===== config.mk =====
export PLATFORM = ihp-sg13g2
export DESIGN_NAME = apb4_master_nslv_flat
export DESIGN_NICKNAME = d
export VERILOG_FILES = /design/src/rtl/apb4_master_pkg.sv /design/src/rtl/apb4_master_nslv_if.sv /design/src/rtl/apb_cmd_fifo.sv /design/src/rtl/apb4_master_nslv.sv /design/src/flat_wrapper.sv
export SDC_FILE = /design/constraint.sdc
export NUM_CORES = 1
export LEC_CHECK = 0
export BUFFER_PORTS_ARGS = -buffer_cell sg13g2_buf_2
export CAP_MARGIN = 20
export CORE_UTILIZATION = 55
export CTS_CLUSTER_SIZE = 6
export DETAILED_ROUTE_END_ITERATION = 8
export GPL_ROUTABILITY_DRIVEN = 0
export PLACE_DENSITY = 0.89
export SETUP_SLACK_MARGIN = 0.3
export SLEW_MARGIN = 10
export SYNTH_ARGS = -nofsm -noshare
export SYNTH_HDL_FRONTEND = slang
export SYNTH_SLANG_ARGS = --single-unit
export TNS_END_PERCENT = 100

===== constraint.sdc =====
create_clock -name i_clk_apb -period 3.4 [get_ports i_clk_apb]
set_input_delay 0.68 -clock i_clk_apb [delete_from_list [all_inputs] [get_ports i_clk_apb]]
set_output_delay 0.68 -clock i_clk_apb [all_outputs]
set_load 0.01 [all_outputs]

===== src/rtl/apb4_master_pkg.sv =====
// Shared types and helpers for the multi-slave APB4 master.
`timescale 1ns/1ps
package apb4_master_pkg;

    // Transfer sequencer states
    typedef enum logic [1:0] {
        IDLE   = 2'd0,
        SETUP  = 2'd1,
        ACCESS = 2'd2,
        DECERR = 2'd3
    } state_t;

    // Width needed to index n items; never narrower than one bit
    function automatic int sel_w(input int n);
        return (n <= 1) ? 1 : $clog2(n);
    endfunction

endpackage


===== src/rtl/apb4_master_nslv_if.sv =====
// Command, response and APB fabric signals of the multi-slave APB4 master.
// Names are given from the master's point of view.
`timescale 1ns/1ps
interface apb4_master_nslv_if #(
    parameter int ADDR_WIDTH = 32,
    parameter int DATA_WIDTH = 32,
    parameter int NUM_SLAVES = 4
);
    localparam int STRB_W = DATA_WIDTH / 8;

    // command side
    logic                           i_valid;
    logic                           o_ready;
    logic [ADDR_WIDTH-1:0]          i_addr;
    logic                           i_rd0_wr1;
    logic [DATA_WIDTH-1:0]          i_wr_data;
    logic [STRB_W-1:0]              i_wr_strb;
    logic [2:0]                     i_prot;

    // response side
    logic                           o_rsp_valid;
    logic [DATA_WIDTH-1:0]          o_rsp_data;
    logic                           o_rsp_err;
    logic                           o_rsp_timeout;

    // APB fabric
    logic [NUM_SLAVES-1:0]          o_psel;
    logic                           o_penable;
    logic                           o_pwrite;
    logic [ADDR_WIDTH-1:0]          o_paddr;
    logic [DATA_WIDTH-1:0]          o_pwdata;
    logic [STRB_W-1:0]              o_pstrb;
    logic [2:0]                     o_pprot;
    logic [NUM_SLAVES*DATA_WIDTH-1:0] i_prdata;
    logic [NUM_SLAVES-1:0]          i_pready;
    logic [NUM_SLAVES-1:0]          i_pslverr;

    modport master (
        input  i_valid, i_addr, i_rd0_wr1, i_wr_data, i_wr_strb, i_prot,
        output o_ready,
        output o_rsp_valid, o_rsp_data, o_rsp_err, o_rsp_timeout,
        output o_psel, o_penable, o_pwrite, o_paddr, o_pwdata, o_pstrb, o_pprot,
        input  i_prdata, i_pready, i_pslverr
    );

    modport slave (
        output i_valid, i_addr, i_rd0_wr1, i_wr_data, i_wr_strb, i_prot,
        input  o_ready,
        input  o_rsp_valid, o_rsp_data, o_rsp_err, o_rsp_timeout,
        input  o_psel, o_penable, o_pwrite, o_paddr, o_pwdata, o_pstrb, o_pprot,
        output i_prdata, i_pready, i_pslverr
    );

endinterface


===== src/rtl/apb_cmd_fifo.sv =====
// Synchronous command FIFO; the head entry is visible combinationally so the
// sequencer can decode it in the same cycle it pops.
`timescale 1ns/1ps
module apb_cmd_fifo
    import apb4_master_pkg::*;
#(
    parameter type T     = logic [7:0],
    parameter int  DEPTH = 4
) (
    input  logic i_clk_apb,
    input  logic i_rstn_apb,
    input  logic i_push,
    input  T     i_data,
    input  logic i_pop,
    output T     o_data,
    output logic o_full,
    output logic o_empty
);
    localparam int PTR_W = sel_w(DEPTH);

    T                 r_mem [DEPTH];
    logic [PTR_W-1:0] r_wr_ptr;
    logic [PTR_W-1:0] r_rd_ptr;
    logic [PTR_W:0]   r_count;
    logic             w_push;
    logic             w_pop;

    assign o_full  = (r_count == (PTR_W+1)'(DEPTH));
    assign o_empty = (r_count == '0);
    assign w_push  = i_push && !o_full;
    assign w_pop   = i_pop && !o_empty;
    assign o_data  = r_mem[r_rd_ptr];

    // Storage write; contents need no reset because the count gates reads
    always_ff @(posedge i_clk_apb) begin
        if (w_push) begin
            r_mem[r_wr_ptr] <= i_data;
        end
    end

    // Pointers and occupancy; pointers wrap naturally at DEPTH (power of 2)
    always_ff @(posedge i_clk_apb or negedge i_rstn_apb) begin
        if (!i_rstn_apb) begin
            r_wr_ptr <= '0;
            r_rd_ptr <= '0;
            r_count  <= '0;
        end else begin
            if (w_push) r_wr_ptr <= r_wr_ptr + 1'b1;
            if (w_pop)  r_rd_ptr <= r_rd_ptr + 1'b1;
            case ({w_push, w_pop})
                2'b10:   r_count <= r_count + 1'b1;
                2'b01:   r_count <= r_count - 1'b1;
                default: r_count <= r_count;
            endcase
        end
    end

endmodule


===== src/rtl/apb4_master_nslv.sv =====
// Multi-slave APB4 master: queues commands, decodes each to a select line,
// runs the SETUP/ACCESS handshake with a wait-state timeout and returns one
// registered response per command.
`timescale 1ns/1ps
module apb4_master_nslv
    import apb4_master_pkg::*;
#(
    parameter int ADDR_WIDTH   = 32,
    parameter int DATA_WIDTH   = 32,
    parameter int NUM_SLAVES   = 4,
    parameter int SLV_ADDR_LSB = 12,
    parameter int CMD_DEPTH    = 4,
    parameter int TIMEOUT      = 255
) (
    input  logic               i_clk_apb,
    input  logic               i_rstn_apb,
    apb4_master_nslv_if.master bus
);
    localparam int STRB_W = DATA_WIDTH / 8;
    localparam int SEL_W  = sel_w(NUM_SLAVES);
    localparam int CNT_W  = sel_w(TIMEOUT + 1);

    // Command word; widths follow this instance's bus parameters
    typedef struct packed {
        logic [ADDR_WIDTH-1:0] addr;
        logic                  rd0_wr1;
        logic [DATA_WIDTH-1:0] wr_data;
        logic [STRB_W-1:0]     wr_strb;
        logic [2:0]            prot;
    } cmd_t;

    state_t                r_state;
    logic [NUM_SLAVES-1:0] r_psel;
    logic                  r_penable;
    logic                  r_pwrite;
    logic [ADDR_WIDTH-1:0] r_paddr;
    logic [DATA_WIDTH-1:0] r_pwdata;
    logic [STRB_W-1:0]     r_pstrb;
    logic [2:0]            r_pprot;
    logic [CNT_W-1:0]      r_cnt;
    logic                  r_rsp_valid;
    logic [DATA_WIDTH-1:0] r_rsp_data;
    logic                  r_rsp_err;
    logic                  r_rsp_timeout;

    cmd_t                  w_in_cmd;
    cmd_t                  w_head;
    logic                  w_full;
    logic                  w_empty;
    logic                  w_pop;
    logic [SEL_W-1:0]      w_head_idx;
    logic                  w_head_ok;
    logic [NUM_SLAVES-1:0] w_head_psel;
    logic                  w_sel_ready;
    logic                  w_sel_err;
    logic [DATA_WIDTH-1:0] w_sel_rdata;
    logic                  w_tmo;
    logic                  w_done;
    logic                  w_advance;

    assign w_in_cmd = '{addr: bus.i_addr, rd0_wr1: bus.i_rd0_wr1, wr_data: bus.i_wr_data,
                        wr_strb: bus.i_wr_strb, prot: bus.i_prot};

    apb_cmd_fifo #(.T(cmd_t), .DEPTH(CMD_DEPTH)) u_fifo (
        .i_clk_apb  (i_clk_apb),
        .i_rstn_apb (i_rstn_apb),
        .i_push     (bus.i_valid),
        .i_data     (w_in_cmd),
        .i_pop      (w_pop),
        .o_data     (w_head),
        .o_full     (w_full),
        .o_empty    (w_empty)
    );

    // Decode the FIFO head; indices past the last slave become decode errors
    assign w_head_idx  = w_head.addr[SLV_ADDR_LSB +: SEL_W];
    assign w_head_ok   = (int'(w_head_idx) < NUM_SLAVES);
    assign w_head_psel = NUM_SLAVES'(1) << w_head_idx;

    // Return-path mux keyed by the active one-hot select
    always_comb begin
        w_sel_ready = 1'b0;
        w_sel_err   = 1'b0;
        w_sel_rdata = '0;
        for (int k = 0; k < NUM_SLAVES; k++) begin
            if (r_psel[k]) begin
                w_sel_ready = bus.i_pready[k];
                w_sel_err   = bus.i_pslverr[k];
                w_sel_rdata = bus.i_prdata[k*DATA_WIDTH +: DATA_WIDTH];
            end
        end
    end

    // A ready in the same cycle as the limit wins, so timeout requires pready low
    assign w_tmo     = (TIMEOUT != 0) && (r_state == ACCESS) && !w_sel_ready
                       && (r_cnt == CNT_W'(TIMEOUT));
    assign w_done    = (r_state == ACCESS) && (w_sel_ready || w_tmo);
    assign w_advance = (r_state == IDLE) || (r_state == DECERR) || w_done;
    assign w_pop     = w_advance && !w_empty;

    // Sequencer with registered APB outputs, timeout counter and response
    always_ff @(posedge i_clk_apb or negedge i_rstn_apb) begin
        if (!i_rstn_apb) begin
            r_state       <= IDLE;
            r_psel        <= '0;
            r_penable     <= 1'b0;
            r_pwrite      <= 1'b0;
            r_paddr       <= '0;
            r_pwdata      <= '0;
            r_pstrb       <= '0;
            r_pprot       <= '0;
            r_cnt         <= '0;
            r_rsp_valid   <= 1'b0;
            r_rsp_data    <= '0;
            r_rsp_err     <= 1'b0;
            r_rsp_timeout <= 1'b0;
        end else begin
            r_rsp_valid   <= 1'b0;
            r_rsp_data    <= '0;
            r_rsp_err     <= 1'b0;
            r_rsp_timeout <= 1'b0;
            case (r_state)
                SETUP: begin
                    r_penable <= 1'b1;
                    r_cnt     <= '0;
                    r_state   <= ACCESS;
                end
                ACCESS: begin
                    if (w_done) begin
                        r_rsp_valid   <= 1'b1;
                        r_rsp_err     <= w_tmo || w_sel_err;
                        r_rsp_timeout <= w_tmo;
                        r_rsp_data    <= (!r_pwrite && w_sel_ready && !w_sel_err) ? w_sel_rdata : '0;
                    end else begin
                        r_cnt <= r_cnt + 1'b1;
                    end
                end
                DECERR: begin
                    r_rsp_valid <= 1'b1;
                    r_rsp_err   <= 1'b1;
                end
                default: ;
            endcase
            // Load the next command straight into SETUP so transfers run back-to-back
            if (w_advance) begin
                r_penable <= 1'b0;
                if (!w_empty && w_head_ok) begin
                    r_state  <= SETUP;
                    r_psel   <= w_head_psel;
                    r_pwrite <= w_head.rd0_wr1;
                    r_paddr  <= w_head.addr;
                    r_pwdata <= w_head.rd0_wr1 ? w_head.wr_data : '0;
                    r_pstrb  <= w_head.rd0_wr1 ? w_head.wr_strb : '0;
                    r_pprot  <= w_head.prot;
                end else begin
                    r_state  <= w_empty ? IDLE : DECERR;
                    r_psel   <= '0;
                    r_pwrite <= 1'b0;
                    r_paddr  <= '0;
                    r_pwdata <= '0;
                    r_pstrb  <= '0;
                    r_pprot  <= '0;
                end
            end
        end
    end

    assign bus.o_ready       = !w_full;
    assign bus.o_psel        = r_psel;
    assign bus.o_penable     = r_penable;
    assign bus.o_pwrite      = r_pwrite;
    assign bus.o_paddr       = r_paddr;
    assign bus.o_pwdata      = r_pwdata;
    assign bus.o_pstrb       = r_pstrb;
    assign bus.o_pprot       = r_pprot;
    assign bus.o_rsp_valid   = r_rsp_valid;
    assign bus.o_rsp_data    = r_rsp_data;
    assign bus.o_rsp_err     = r_rsp_err;
    assign bus.o_rsp_timeout = r_rsp_timeout;

endmodule


===== src/flat_wrapper.sv =====
// flat-port wrapper written by rule: the top's interface ports become plain ports
module apb4_master_nslv_flat import apb4_master_pkg::*;
#(
    parameter int ADDR_WIDTH   = 32,
    parameter int DATA_WIDTH   = 32,
    parameter int NUM_SLAVES   = 4,
    parameter int SLV_ADDR_LSB = 12,
    parameter int CMD_DEPTH    = 4,
    parameter int TIMEOUT      = 255
)
  (i_clk_apb, i_rstn_apb, bus_i_valid, bus_i_addr, bus_i_rd0_wr1, bus_i_wr_data, bus_i_wr_strb, bus_i_prot, bus_o_ready, bus_o_rsp_valid, bus_o_rsp_data, bus_o_rsp_err, bus_o_rsp_timeout, bus_o_psel, bus_o_penable, bus_o_pwrite, bus_o_paddr, bus_o_pwdata, bus_o_pstrb, bus_o_pprot, bus_i_prdata, bus_i_pready, bus_i_pslverr);
  apb4_master_nslv_if #(.ADDR_WIDTH(ADDR_WIDTH), .DATA_WIDTH(DATA_WIDTH), .NUM_SLAVES(NUM_SLAVES)) bus_i ();
  input  logic i_clk_apb;
  input  logic i_rstn_apb;
  input wire logic [$bits(bus_i.i_valid)-1:0] bus_i_valid;
  input wire logic [$bits(bus_i.i_addr)-1:0] bus_i_addr;
  input wire logic [$bits(bus_i.i_rd0_wr1)-1:0] bus_i_rd0_wr1;
  input wire logic [$bits(bus_i.i_wr_data)-1:0] bus_i_wr_data;
  input wire logic [$bits(bus_i.i_wr_strb)-1:0] bus_i_wr_strb;
  input wire logic [$bits(bus_i.i_prot)-1:0] bus_i_prot;
  output wire logic [$bits(bus_i.o_ready)-1:0] bus_o_ready;
  output wire logic [$bits(bus_i.o_rsp_valid)-1:0] bus_o_rsp_valid;
  output wire logic [$bits(bus_i.o_rsp_data)-1:0] bus_o_rsp_data;
  output wire logic [$bits(bus_i.o_rsp_err)-1:0] bus_o_rsp_err;
  output wire logic [$bits(bus_i.o_rsp_timeout)-1:0] bus_o_rsp_timeout;
  output wire logic [$bits(bus_i.o_psel)-1:0] bus_o_psel;
  output wire logic [$bits(bus_i.o_penable)-1:0] bus_o_penable;
  output wire logic [$bits(bus_i.o_pwrite)-1:0] bus_o_pwrite;
  output wire logic [$bits(bus_i.o_paddr)-1:0] bus_o_paddr;
  output wire logic [$bits(bus_i.o_pwdata)-1:0] bus_o_pwdata;
  output wire logic [$bits(bus_i.o_pstrb)-1:0] bus_o_pstrb;
  output wire logic [$bits(bus_i.o_pprot)-1:0] bus_o_pprot;
  input wire logic [$bits(bus_i.i_prdata)-1:0] bus_i_prdata;
  input wire logic [$bits(bus_i.i_pready)-1:0] bus_i_pready;
  input wire logic [$bits(bus_i.i_pslverr)-1:0] bus_i_pslverr;
  assign bus_i.i_valid = bus_i_valid;
  assign bus_i.i_addr = bus_i_addr;
  assign bus_i.i_rd0_wr1 = bus_i_rd0_wr1;
  assign bus_i.i_wr_data = bus_i_wr_data;
  assign bus_i.i_wr_strb = bus_i_wr_strb;
  assign bus_i.i_prot = bus_i_prot;
  assign bus_o_ready = bus_i.o_ready;
  assign bus_o_rsp_valid = bus_i.o_rsp_valid;
  assign bus_o_rsp_data = bus_i.o_rsp_data;
  assign bus_o_rsp_err = bus_i.o_rsp_err;
  assign bus_o_rsp_timeout = bus_i.o_rsp_timeout;
  assign bus_o_psel = bus_i.o_psel;
  assign bus_o_penable = bus_i.o_penable;
  assign bus_o_pwrite = bus_i.o_pwrite;
  assign bus_o_paddr = bus_i.o_paddr;
  assign bus_o_pwdata = bus_i.o_pwdata;
  assign bus_o_pstrb = bus_i.o_pstrb;
  assign bus_o_pprot = bus_i.o_pprot;
  assign bus_i.i_prdata = bus_i_prdata;
  assign bus_i.i_pready = bus_i_pready;
  assign bus_i.i_pslverr = bus_i_pslverr;
  apb4_master_nslv #(.ADDR_WIDTH(ADDR_WIDTH), .DATA_WIDTH(DATA_WIDTH), .NUM_SLAVES(NUM_SLAVES), .SLV_ADDR_LSB(SLV_ADDR_LSB), .CMD_DEPTH(CMD_DEPTH), .TIMEOUT(TIMEOUT)) u_core (.i_clk_apb(i_clk_apb), .i_rstn_apb(i_rstn_apb), .bus(bus_i));
endmodule

==> impl_summary.txt, run 1 <==
----------------------------------------------------
[Worst setup path]
  Critical Path Start Type ... input pin
  Worst Path Class, Setup ... in -> reg
  Largest stage delay on the critical path ... 0.22 ns
  Endpoint class of the critical path ... flip-flop
  Reg2Reg Depth ... 10
  Peak fanout along the critical path ... 8
  CP most frequent cell ... buf_1
  Worst R2R Start ... u_core.r_cnt[0]$_DFFE_PN0P_
  Register-to-register setup slack ... 1.28 ns
  Cell-by-cell listing of the critical path ... buf_2, nor2b_1, o21ai_1, a21oi_2, nor2_2, buf_1, buf_1, buf_1, buf_1, nand3_1, o21ai_1
  Crit path arrival time ... 2.43 ns
  Worst R2R End ... u_core.bus.o_pwdata[3]$_DFFE_PN0P_
  CP Data Required Time ... 3.66 ns
  Cell type of the slowest stage on the worst timing path ... nor2_2

[Yosys]
  Fraction of post-synthesis cell area in the top cell type by area ... 59.5%
  Average size of a mapped cell ... 24.8 µm²
  Count of different cell masters after synthesis ... 36
  Synthesized instance count ... 1380
  Synth warn ... 1
  Post-synthesis register bit count ... 416
  Predominant post-synthesis flop cell ... dfrbpq_1
  Library cell occupying the most area in the post-synthesis netlist ... dfrbpq_1
  Sequential cell area fraction in the yosys report ... 59.5%
  Cell area after technology mapping ... 34200 µm²
  Top area cells in the synthesized netlist ... dfrbpq_1 60%, mux2_1 15%, mux4_1 8.0%

[Floorplanning]
  Number of tap instances ... 0
  Core footprint ... 61200 µm²
  Floorplan die height ... 285 µm
  Overall die width ... 285 µm
  I/O pin cnt ... 324
  Area of the die ... 80900 µm²
  Core Rows ... 65
  Starting density of the core ... 55.9%

[Drt]
  DRC violation count after routing ... 0
  First drt pass iteration count ... 4
  Antenna-violating nets left ... 0
  DRT Metal2 WL ... 37600 µm
  Average wire length per cell after detail routing ... 32.7 µm
  Drt first-iter violations ... 648
  Metal3 wire length ... 30400 µm
  Total wire length after detailed routing ... 69800 µm
  Metal4 layer wire length in the routed design ... 1900 µm
  Vias ... 13070
  Via-to-Cell Ratio ... 6.11

[Clock network]
  Depth of the CTS H-tree ... 4
  Number of clock sinks ... 416
  Number of buffers between clock root and the deepest sink ... 3
  Clock latency reported for the late side of the worst-skew pair ... 0.40 ns
  Cts repair resizes ... 0
  Number of buffers inserted to repair setup after CTS ... 0
  Cts bufs inserted ... 87
  Root Driver ... buf_8
  CTS tree ... built
  Total of hold buffers inserted after clock tree synthesis ... 0
  Clock slew at reported path FFs ... 0.02 ns

[Final layout]
  Number of nets at the end of the flow ... 2340
  Antenna Cells ... 0
  Post-route cell area ... 43300 µm²
  Utilization of the core after routing ... 70.8%
  Non-filler cells, final ... 2138
  Share of post-route cells with drive strength above 1 ... 20.2%
  Area growth, synth to finish ... 26.6%

[Min path]
  Hold crit path type ... reg -> reg
  Worst Hold Path Cells ... 2
  Hold path startpoint ... u_core.bus.o_paddr[12]$_DFFE_PN0P_
  End point of the worst hold path ... u_core.bus.o_paddr[12]$_DFFE_PN0P_

[Power and ir drop]
  Post-layout power ... 22.0 mW
  Max rail drop VDD ... 7.98 mV
  Power per standard cell area ... 507 nW/µm²
  Leak Pwr ... 1520 nW

[Global route]
  Sum of overflow across all layers after global routing ... 0
  First-pass GRT wire length ... 105000 µm
  Overall track demand over capacity in global routing ... 11.0%
  Largest net degree at the start of global routing ... 17
  Number of antenna violations at the first check in global routing ... 0
  Number of global-route vias before repair ... 13703

[Timing]
  Pins over their fanout limit ... 1
  Final-report max-slew violation count ... 0
  Fin. Hold Viols ... 0
  Post-Route Hold Slack ... 0.284 ns
  Number of setup violations in the final report ... 0
  Final Skew ... 0.0119 ns
  Time the worst path needs with I/O delays and setup ... 2.18 ns
  Worst-case headroom to the max-slew limit ... 78.4%
  Maximum clock frequency ... 460 MHz
  Period Utilization, post-route ... 64.0%
  Setup total negative slack ... 0 ns
  Setup repair after global routing missed its margin ... false
  Least setup slack across all paths after layout ... 1.22 ns
  Worst slew pin tran ... 0.542 ns

[Place]
  Post-placement setup slack ... 0.903 ns
  Half-perimeter wire length of the detailed placement result ... 52200 µm
  Total placed instance area ... 39000 µm²
  Port Buffers ... 323
  Number of instances in the placed design ... 2040

[Outcome]
  Violated checks ... max-fanout violations
  Status ... finished with violations

[Job]
  Total of max-cap violations ... 0

----------------------------------------------------
cells in the mapped netlist, types with 2 or more instances:
| library cell | n |
|---|---|
| xnor2_1 | 4 |
| a21o_1 | 5 |
| nor3_1 | 37 |
| o21ai_1 | 87 |
| xor2_1 | 2 |
| nand2_1 | 17 |
| nor4_1 | 3 |
| nand3_1 | 76 |
| nand2b_1 | 3 |
| mux2_1 | 289 |
| nor2_1 | 37 |
| a22oi_1 | 2 |
| inv_1 | 76 |
| buf_2 | 33 |
| a221oi_1 | 33 |
| mux4_1 | 72 |
| buf_8 | 11 |
| buf_1 | 43 |
| nand3b_1 | 6 |
| nor2_2 | 2 |
| buf_4 | 17 |
| nor2b_1 | 40 |
| and2_1 | 4 |
| buf_16 | 8 |
| nand4_1 | 4 |
| dfrbpq_1 | 416 |
| a21oi_1 | 44 |
flip-flops by register name, indices dropped and copies added, names as in the netlist, 4 cells and up:
signal and cells:
u_core.u_fifo.r_mem 288, u_core.bus.o_paddr 32, u_core.bus.o_pwdata 32, u_core.bus.o_rsp_data 32, u_core.r_cnt 8, u_core.bus.o_psel 4
u_core.bus.o_pstrb 4
worst max path at each step:
stage	startpoint	endpoint	slack, ns	depth (start not counted)
after detailed placement	bus_i_pready[2]	u_core.bus.o_pwdata[15]$_DFFE_PN0P_	0.90	11
final	bus_i_pready[2]	u_core.bus.o_pwdata[3]$_DFFE_PN0P_	1.22	11
after global routing	bus_i_pready[2]	u_core.bus.o_pwdata[3]$_DFFE_PN0P_	1.11	11
after floorplan	bus_i_pready[2]	u_core.bus.o_pwrite$_DFFE_PN0P_	1.71	7
after global placement	bus_i_pready[2]	u_core.bus.o_pwdata[3]$_DFFE_PN0P_	1.05	11
after CTS	bus_i_pready[2]	u_core.bus.o_pwdata[3]$_DFFE_PN0P_	1.29	11
layout by cell type (no fill, tap or decap), types with 17 or more instances in the layout:
cell and instances:
nor3_1 37, inv_1 76, nand2_1 17, mux4_1 72
nand3_1 76, tiehi 288, a221oi_1 33, nor2_1 37
buf_16 96, o21ai_1 87, nor2b_1 40, buf_2 328
mux2_1 289, dfrbpq_1 416, a21oi_1 44, buf_1 157
logic make-up after synthesis:
logic type | after synthesis | share of synthesized area (%)
DFF | 416 | 59.5
muxes | 361 | 23.3
and+or+nand+nor | 235 | 6.15
buffers and inverters | 189 | 5.56
AOI/OAI and AO/OA | 172 | 5.16
xor gates and xnor gates | 6 | 0.254
other | 1 | 0.0212
final cells by class:
| type | count | area (µm²) |
|---|---|---|
| Clock buffer | 97 | 4380 |
| Clock inverter | 1 | 10.9 |
| Fill cell | 2341 | 17900 |
| Inverter | 77 | 425 |
| Multi-Input combinational cell | 774 | 11900 |
| Sequential cell | 416 | 20400 |
| Tie cell | 288 | 2090 |
| Timing Repair Buffer | 485 | 4120 |
report_power, final:
group,switching (mW),internal (mW)
combinational,2.60,3.07
sequential,0.821,9.67
clock,1.69,4.11
total,5.12,16.9
per-layer routing:
| layer | GRT usage (%) | vias up | part of all wire (%) |
|---|---|---|---|
| Metal1 | - | 6614 | - |
| Metal4 | 0.360 | 4 | 2.7 |
| Metal5 | 0 | - | 0.020 |
| Metal3 | 16.8 | 300 | 43 |
| Metal2 | 27.9 | 6152 | 54 |
worst max-delay path, delay by kind of cell:
family	cells	cell delay (ns)
compound gates	3	0.47
buf+inv	5	0.86
simple gates	3	0.41
(Power assumes the default switching activity.)
==> inputs of run 2 (changes only) <==
clock period = 2.3 ns   (was 3.4 ns; I/O delays follow)
==> run 2 against run 1 <==
Highest routed layer unchanged. Combinational power rose by 51%. Critical endpoint is now u_core.bus.o_paddr[26]$_DFFE_PN0P_. The run still ends with max-fanout violations unresolved. Largest cell class unchanged. Routed wire length is 0.65% higher. Register-to-register slack worse by 0.81 ns. Utilization is 0.35 points higher. Largest power group unchanged. Hold slack worse by 0.024 ns.
==> impl_summary.txt, run 2 (synthesized netlist as in run 1, its figures left out) <==
----------------------------------------------------
[Drt]
  Average wire length per cell after detail routing ... 32.6 µm
  DRC violation count after routing ... 0
  Vias ... 13191
  Drt first-iter violations ... 781
  Total wire length after detailed routing ... 70300 µm
  First drt pass iteration count ... 6
  Antenna-violating nets left ... 0
  Via-to-Cell Ratio ... 6.12

[Global route]
  Largest net degree at the start of global routing ... 17
  Sum of overflow across all layers after global routing ... 0
  First-pass GRT wire length ... 105000 µm
  Number of global-route vias before repair ... 13876
  Overall track demand over capacity in global routing ... 11.1%
  Number of antenna violations at the first check in global routing ... 0

[Worst setup path]
  Worst path top cell family by delay ... simple AND/OR/NAND/NOR gates
  Endpoint class of the critical path ... flip-flop
  Largest stage delay on the critical path ... 0.33 ns
  CP Data Required Time ... 2.56 ns
  CP most frequent cell ... o21ai_1
  Crit path arrival time ... 2.09 ns
  Critical Path Start Type ... flip-flop
  Crit path buffers/inverters ... 2
  Worst Path Class, Setup ... reg -> reg
  Peak fanout along the critical path ... 8
  Cell type of the slowest stage on the worst timing path ... nor2_2
  Cell-by-cell listing of the critical path ... nor2b_1, o21ai_1, a21oi_2, nor2_2, buf_2, buf_1, nand3_1, o21ai_1

[Power and ir drop]
  Internal power ... 25.0 mW
  Power per standard cell area ... 749 nW/µm²
  Sequential group share of total power ... 47.6%
  Net Sw Power ... 7.63 mW
  Comb power frac ... 26.2%
  Leak Pwr ... 1510 nW
  Switching power share of the total ... 23.4%
  Max rail drop VDD ... 16.5 mV
  Clk network pwr share ... 26.2%

[Outcome]
  Status ... finished with violations
  Violated checks ... max-fanout violations

[Floorplanning]
  Floorplan die height ... 285 µm
  Number of tap instances ... 0
  Core Rows ... 65
  I/O pin cnt ... 324
  Area of the die ... 80900 µm²
  Core footprint ... 61200 µm²
  Starting density of the core ... 55.9%
  Overall die width ... 285 µm

[Timing]
  Maximum clock frequency ... 546 MHz
  Fin. Hold Viols ... 0
  Worst-case headroom to the max-slew limit ... 81.5%
  Period Utilization, post-route ... 79.7%
  Final Skew ... 0.00797 ns
  Pins over their fanout limit ... 1
  Worst slew pin tran ... 0.464 ns
  Setup repair after global routing missed its margin ... false
  Final-report max-slew violation count ... 0
  Time the worst path needs with I/O delays and setup ... 1.83 ns
  Setup total negative slack ... 0 ns
  Number of setup violations in the final report ... 0

[Job]
  Total of max-cap violations ... 0

[Final layout]
  Number of nets at the end of the flow ... 2357
  Area growth, synth to finish ... 27.2%
  Fill cell instance count of the final layout ... 2383
  Leading cell types in the layout, fill and taps excluded ... 416 x dfrbpq_1, 345 x buf_2, 289 x mux2_1
  Antenna Cells ... 0
  Non-filler cells, final ... 2155
  Largest register FFs ... 288
  Leading cell type in the layout, fill and taps excluded ... dfrbpq_1
  Register name with the most flops ... u_core.u_fifo.r_mem
  Utilization of the core after routing ... 71.2%
  Share of post-route cells with drive strength above 1 ... 21.1%

[Clock network]
  CTS tree ... built
  Number of clock sinks ... 416
  Root Driver ... buf_8
  Number of buffers between clock root and the deepest sink ... 3
  Total of hold buffers inserted after clock tree synthesis ... 0
  Clock latency reported for the late side of the worst-skew pair ... 0.40 ns
  Cts repair resizes ... 0
  Cts bufs inserted ... 87
  Number of buffers inserted to repair setup after CTS ... 0
  Clock slew at reported path FFs ... 0.02 ns
  Depth of the CTS H-tree ... 4

[Place]
  Number of instances in the placed design ... 2057
  Half-perimeter wire length of the detailed placement result ... 52700 µm
  Port Buffers ... 323

[Min path]
  Hold crit path type ... in -> reg

----------------------------------------------------
## run 2: cell types whose count changed in the layout (fill, tap and decap cells not counted)
cell and delta:
buf_1 -6, buf_8 +2, buf_2 +17, buf_4 +4
## run 2: power by group through the flow
| stage | Clock [mW] | Sequential (mW) | Combinational [mW] |
|---|---|---|---|
| after floorplan | 0 | 15.1 | 6.84 |
| after global placement | 0 | 15.4 | 8.06 |
| after detailed placement | 0 | 15.6 | 8.34 |
| after CTS | 8.59 | 15.5 | 8.52 |
| after global routing | 8.88 | 15.8 | 9.22 |
| final | 8.56 | 15.5 | 8.54 |
## run 2: metal layers
layer | vias to the layer above | routed length [µm] | track usage [%]
Metal5 | - | 80 | 0.0341
Metal1 | 6653 | - | -
Metal2 | 6229 | 37200 | 27.6
Metal3 | 301 | 31200 | 17.4
Metal4 | 8 | 1780 | 0.164
## run 2: stage by stage
| step | area, µm² | power, mW | setup slack [ns] | hold WS (ns) |
|---|---|---|---|---|
| 2_1_floorplan | 36300 | 22.0 | 0.826 | 0.270 |
| 4_1_cts | 43600 | 32.7 | 0.458 | 0.214 |
| 3_5_place_dp | 39200 | 23.9 | 0.247 | 0.283 |
| 6_report | 43600 | 32.6 | 0.468 | 0.260 |
| 3_3_place_gp | 39200 | 23.5 | 0.290 | 0.278 |
| 5_1_grt | 43600 | 33.9 | 0.314 | 0.221 |
## run 2: final timing paths
| kind | start | endpoint | slack, ns | cells after the start |
|---|---|---|---|---|
| max in group asynchronous | i_rstn_apb | u_core.bus.o_pwrite$_DFFE_PN0P_ | 1.27 | 4 |
| min reg2reg | u_core.bus.o_pwdata[30]$_DFFE_PN0P_ | u_core.bus.o_pwdata[30]$_DFFE_PN0P_ | 0.29 | 2 |
| min in group asynchronous | i_rstn_apb | u_core.bus.o_rsp_data[2]$_DFF_PN0_ | 0.33 | 1 |
| min | bus_i_prdata[98] | u_core.bus.o_rsp_data[2]$_DFF_PN0_ | 0.26 | 3 |
| max | u_core.bus.o_psel[2]$_DFFE_PN0P_ | u_core.bus.o_paddr[26]$_DFFE_PN0P_ | 0.47 | 8 |
| max reg2reg | u_core.bus.o_psel[2]$_DFFE_PN0P_ | u_core.bus.o_paddr[26]$_DFFE_PN0P_ | 0.47 | 8 |
## run 2: layout make-up
class	instances	area, µm²	area share, %
Clock buffer	97	4380	10.1
Clock inverter	1	10.9	0.0250
Inverter	77	425	0.975
Multi-Input combinational cell	774	11900	27.4
Sequential cell	416	20400	46.8
Tie cell	288	2090	4.80
Timing Repair Buffer	502	4330	9.94
## run 2: worst register-to-register path, stage delays in order (launching register included)
cell	delay, ns
dfrbpq_1	0.21
nor2b_1	0.09
o21ai_1	0.20
a21oi_2	0.19
nor2_2	0.33
buf_2	0.24
buf_1	0.19
nand3_1	0.17
o21ai_1	0.07
==> inputs of run 3 (changes only) <==
clock period = 1.7 ns   (was 2.3 ns; I/O delays follow)
==> run 3 against run 2 <==
The flow still finishes with violations (max-fanout violations). Combinational power up 46%. Setup slack worse by 0.15 ns. Sequential power up 36%. Register-to-register slack worse by 0.15 ns. First-iteration DRC count up 23%. Maximum frequency up 33%. Global-route usage up 0.35 points.
==> impl_summary.txt, run 3 (synthesized netlist as in run 1, its figures left out) <==
----------------------------------------------------
[Clock network]
  Clock latency reported for the late side of the worst-skew pair ... 0.41 ns
  Number of clock sinks ... 416
  Clock slew at reported path FFs ... 0.02 ns
  CTS tree ... built
  Root Driver ... buf_8
  Number of buffers between clock root and the deepest sink ... 3
  Depth of the CTS H-tree ... 4
  Cts bufs inserted ... 87

[Drt]
  First drt pass iteration count ... 5
  Drt first-iter violations ... 958
  Average wire length per cell after detail routing ... 33.5 µm
  Antenna-violating nets left ... 0
  DRC violation count after routing ... 0
  Vias ... 13621
  Total wire length after detailed routing ... 73600 µm
  Via-to-Cell Ratio ... 6.21

[Timing]
  Fin. Hold Viols ... 0
  Setup repair after global routing missed its margin ... true
  Setup total negative slack ... 0 ns
  Pins over their fanout limit ... 1
  Time the worst path needs with I/O delays and setup ... 1.38 ns
  Final Skew ... 0.0183 ns
  Worst-case headroom to the max-slew limit ... 82.8%
  Period Utilization, post-route ... 81.1%
  Worst slew pin tran ... 0.431 ns
  Number of setup violations in the final report ... 0
  Final-report max-slew violation count ... 0
  Maximum clock frequency ... 726 MHz

[Power and ir drop]
  Comb power frac ... 27.7%
  Net Sw Power ... 10.7 mW
  Sequential group share of total power ... 46.6%
  Switching power share of the total ... 23.6%
  Internal power ... 34.6 mW
  Clk network pwr share ... 25.7%
  Power per standard cell area ... 1020 nW/µm²
  Max rail drop VDD ... 21.8 mV
  Leak Pwr ... 1490 nW

[Global route]
  Number of antenna violations at the first check in global routing ... 0
  First-pass GRT wire length ... 107000 µm
  Largest net degree at the start of global routing ... 17
  Sum of overflow across all layers after global routing ... 0
  Overall track demand over capacity in global routing ... 11.4%
  Number of global-route vias before repair ... 13715

[Place]
  Half-perimeter wire length of the detailed placement result ... 52300 µm
  Port Buffers ... 323

[Floorplanning]
  Core Rows ... 65
  Floorplan die height ... 285 µm
  Core footprint ... 61200 µm²
  Starting density of the core ... 55.9%
  Number of tap instances ... 0
  I/O pin cnt ... 324
  Overall die width ... 285 µm
  Area of the die ... 80900 µm²

[Outcome]
  Status ... finished with violations
  Violated checks ... max-fanout violations

[Worst setup path]
  Endpoint class of the critical path ... flip-flop
  Crit path arrival time ... 1.64 ns
  Peak fanout along the critical path ... 8
  CP Data Required Time ... 1.96 ns
  Critical Path Start Type ... flip-flop
  Worst Path Class, Setup ... reg -> reg

[Final layout]
  Leading cell type in the layout, fill and taps excluded ... dfrbpq_1
  Antenna Cells ... 0
  Share of post-route cells with drive strength above 1 ... 24.7%
  Largest register FFs ... 288
  Number of nets at the end of the flow ... 2397
  Leading cell types in the layout, fill and taps excluded ... 404 x dfrbpq_1, 376 x buf_2, 289 x mux2_1
  Register name with the most flops ... u_core.u_fifo.r_mem
  Utilization of the core after routing ... 72.6%
  Area growth, synth to finish ... 29.8%

[Job]
  Total of max-cap violations ... 0

[Min path]
  Hold crit path type ... in -> reg

----------------------------------------------------
[run 3: cell count changes in the layout (fill, tap and decap cells not counted), moves of 12 or more]
cell      before  now
buf_1        151  123
buf_4          4   20
buf_2        345  376
dfrbpq_2       0   12
dfrbpq_1     416  404
buf_8          3   23
[run 3: path summary, 6_finish.rpt]
kind,from,to,slack (ns),depth (start not counted)
setup / recovery,u_core.r_cnt[6]$_DFFE_PN0P_,u_core.bus.o_pwdata[2]$_DFFE_PN0P_,0.32,9
hold / removal,bus_i_prdata[96],u_core.bus.o_rsp_data[0]$_DFF_PN0_,0.13,3
setup reg to reg,u_core.r_cnt[6]$_DFFE_PN0P_,u_core.bus.o_pwdata[2]$_DFFE_PN0P_,0.32,9
hold reg to reg,u_core.bus.o_paddr[13]$_DFFE_PN0P_,u_core.bus.o_paddr[13]$_DFFE_PN0P_,0.28,2
max in group asynchronous,i_rstn_apb,u_core.bus.o_pwdata[19]$_DFFE_PN0P_,0.91,3
min in group asynchronous,i_rstn_apb,u_core.bus.o_paddr[15]$_DFFE_PN0P_,0.28,1
[run 3: metal layers]
layer	GRT usage, %	wire [µm]	part of all wire [%]	vias up
Metal3	17.3	31200	42	453
Metal2	29.2	39900	54	6436
Metal1	-	-	-	6726
Metal4	0.276	2510	3.4	6
Metal5	0	68	0.092	-
[run 3: final cells by class]
class	instances	area, µm²
sequential	416	20400
fill	2218	16800
multi-input combinational	774	12000
timing repair buffer	542	5160
clock buffer	97	4380
tie	288	2090
inverter	77	425
clock inverter	1	10.9
[run 3: worst max-delay path: stages, from the launching register on]
cell and delay (ns):
dfrbpq_2 0.19, nand4_1 0.18, o21ai_1 0.16, a21oi_2 0.06, nor2_2 0.12, buf_8 0.13
buf_16 0.08, buf_1 0.11, nand3_1 0.14, o21ai_1 0.07
[run 3: stage by stage]
step | instance area (µm²) | hold slack [ns] | setup slack [ns] | total power, mW | std cells
2_1_floorplan | 36300 | 0.270 | 0.346 | 29.7 | 1667
3_3_place_gp | 39500 | 0.273 | 0.189 | 32.0 | 2083
3_5_place_dp | 39500 | 0.281 | 0.171 | 32.6 | 2083
4_1_cts | 44000 | 0.101 | 0.290 | 44.7 | 2183
5_1_grt | 44400 | 0.0774 | 0.236 | 46.9 | 2195
6_report | 44400 | 0.134 | 0.322 | 45.3 | 2195
[run 3: power groups by stage]
stage	registers [mW]	logic, mW	clock network (mW)
6_report	21.1	12.5	11.6
3_5_place_dp	21.0	11.5	0
2_1_floorplan	20.5	9.25	0
4_1_cts	21.0	12.0	11.7
3_3_place_gp	20.9	11.1	0
5_1_grt	21.4	13.4	12.1
[run 3: repair_timing]
item	4_1_cts	5_1_grt
pin swaps	2	10
hold buffers	0	0
setup buffers	2	12
endpoints found under the setup margin	242	364
gates resized for setup	54	65
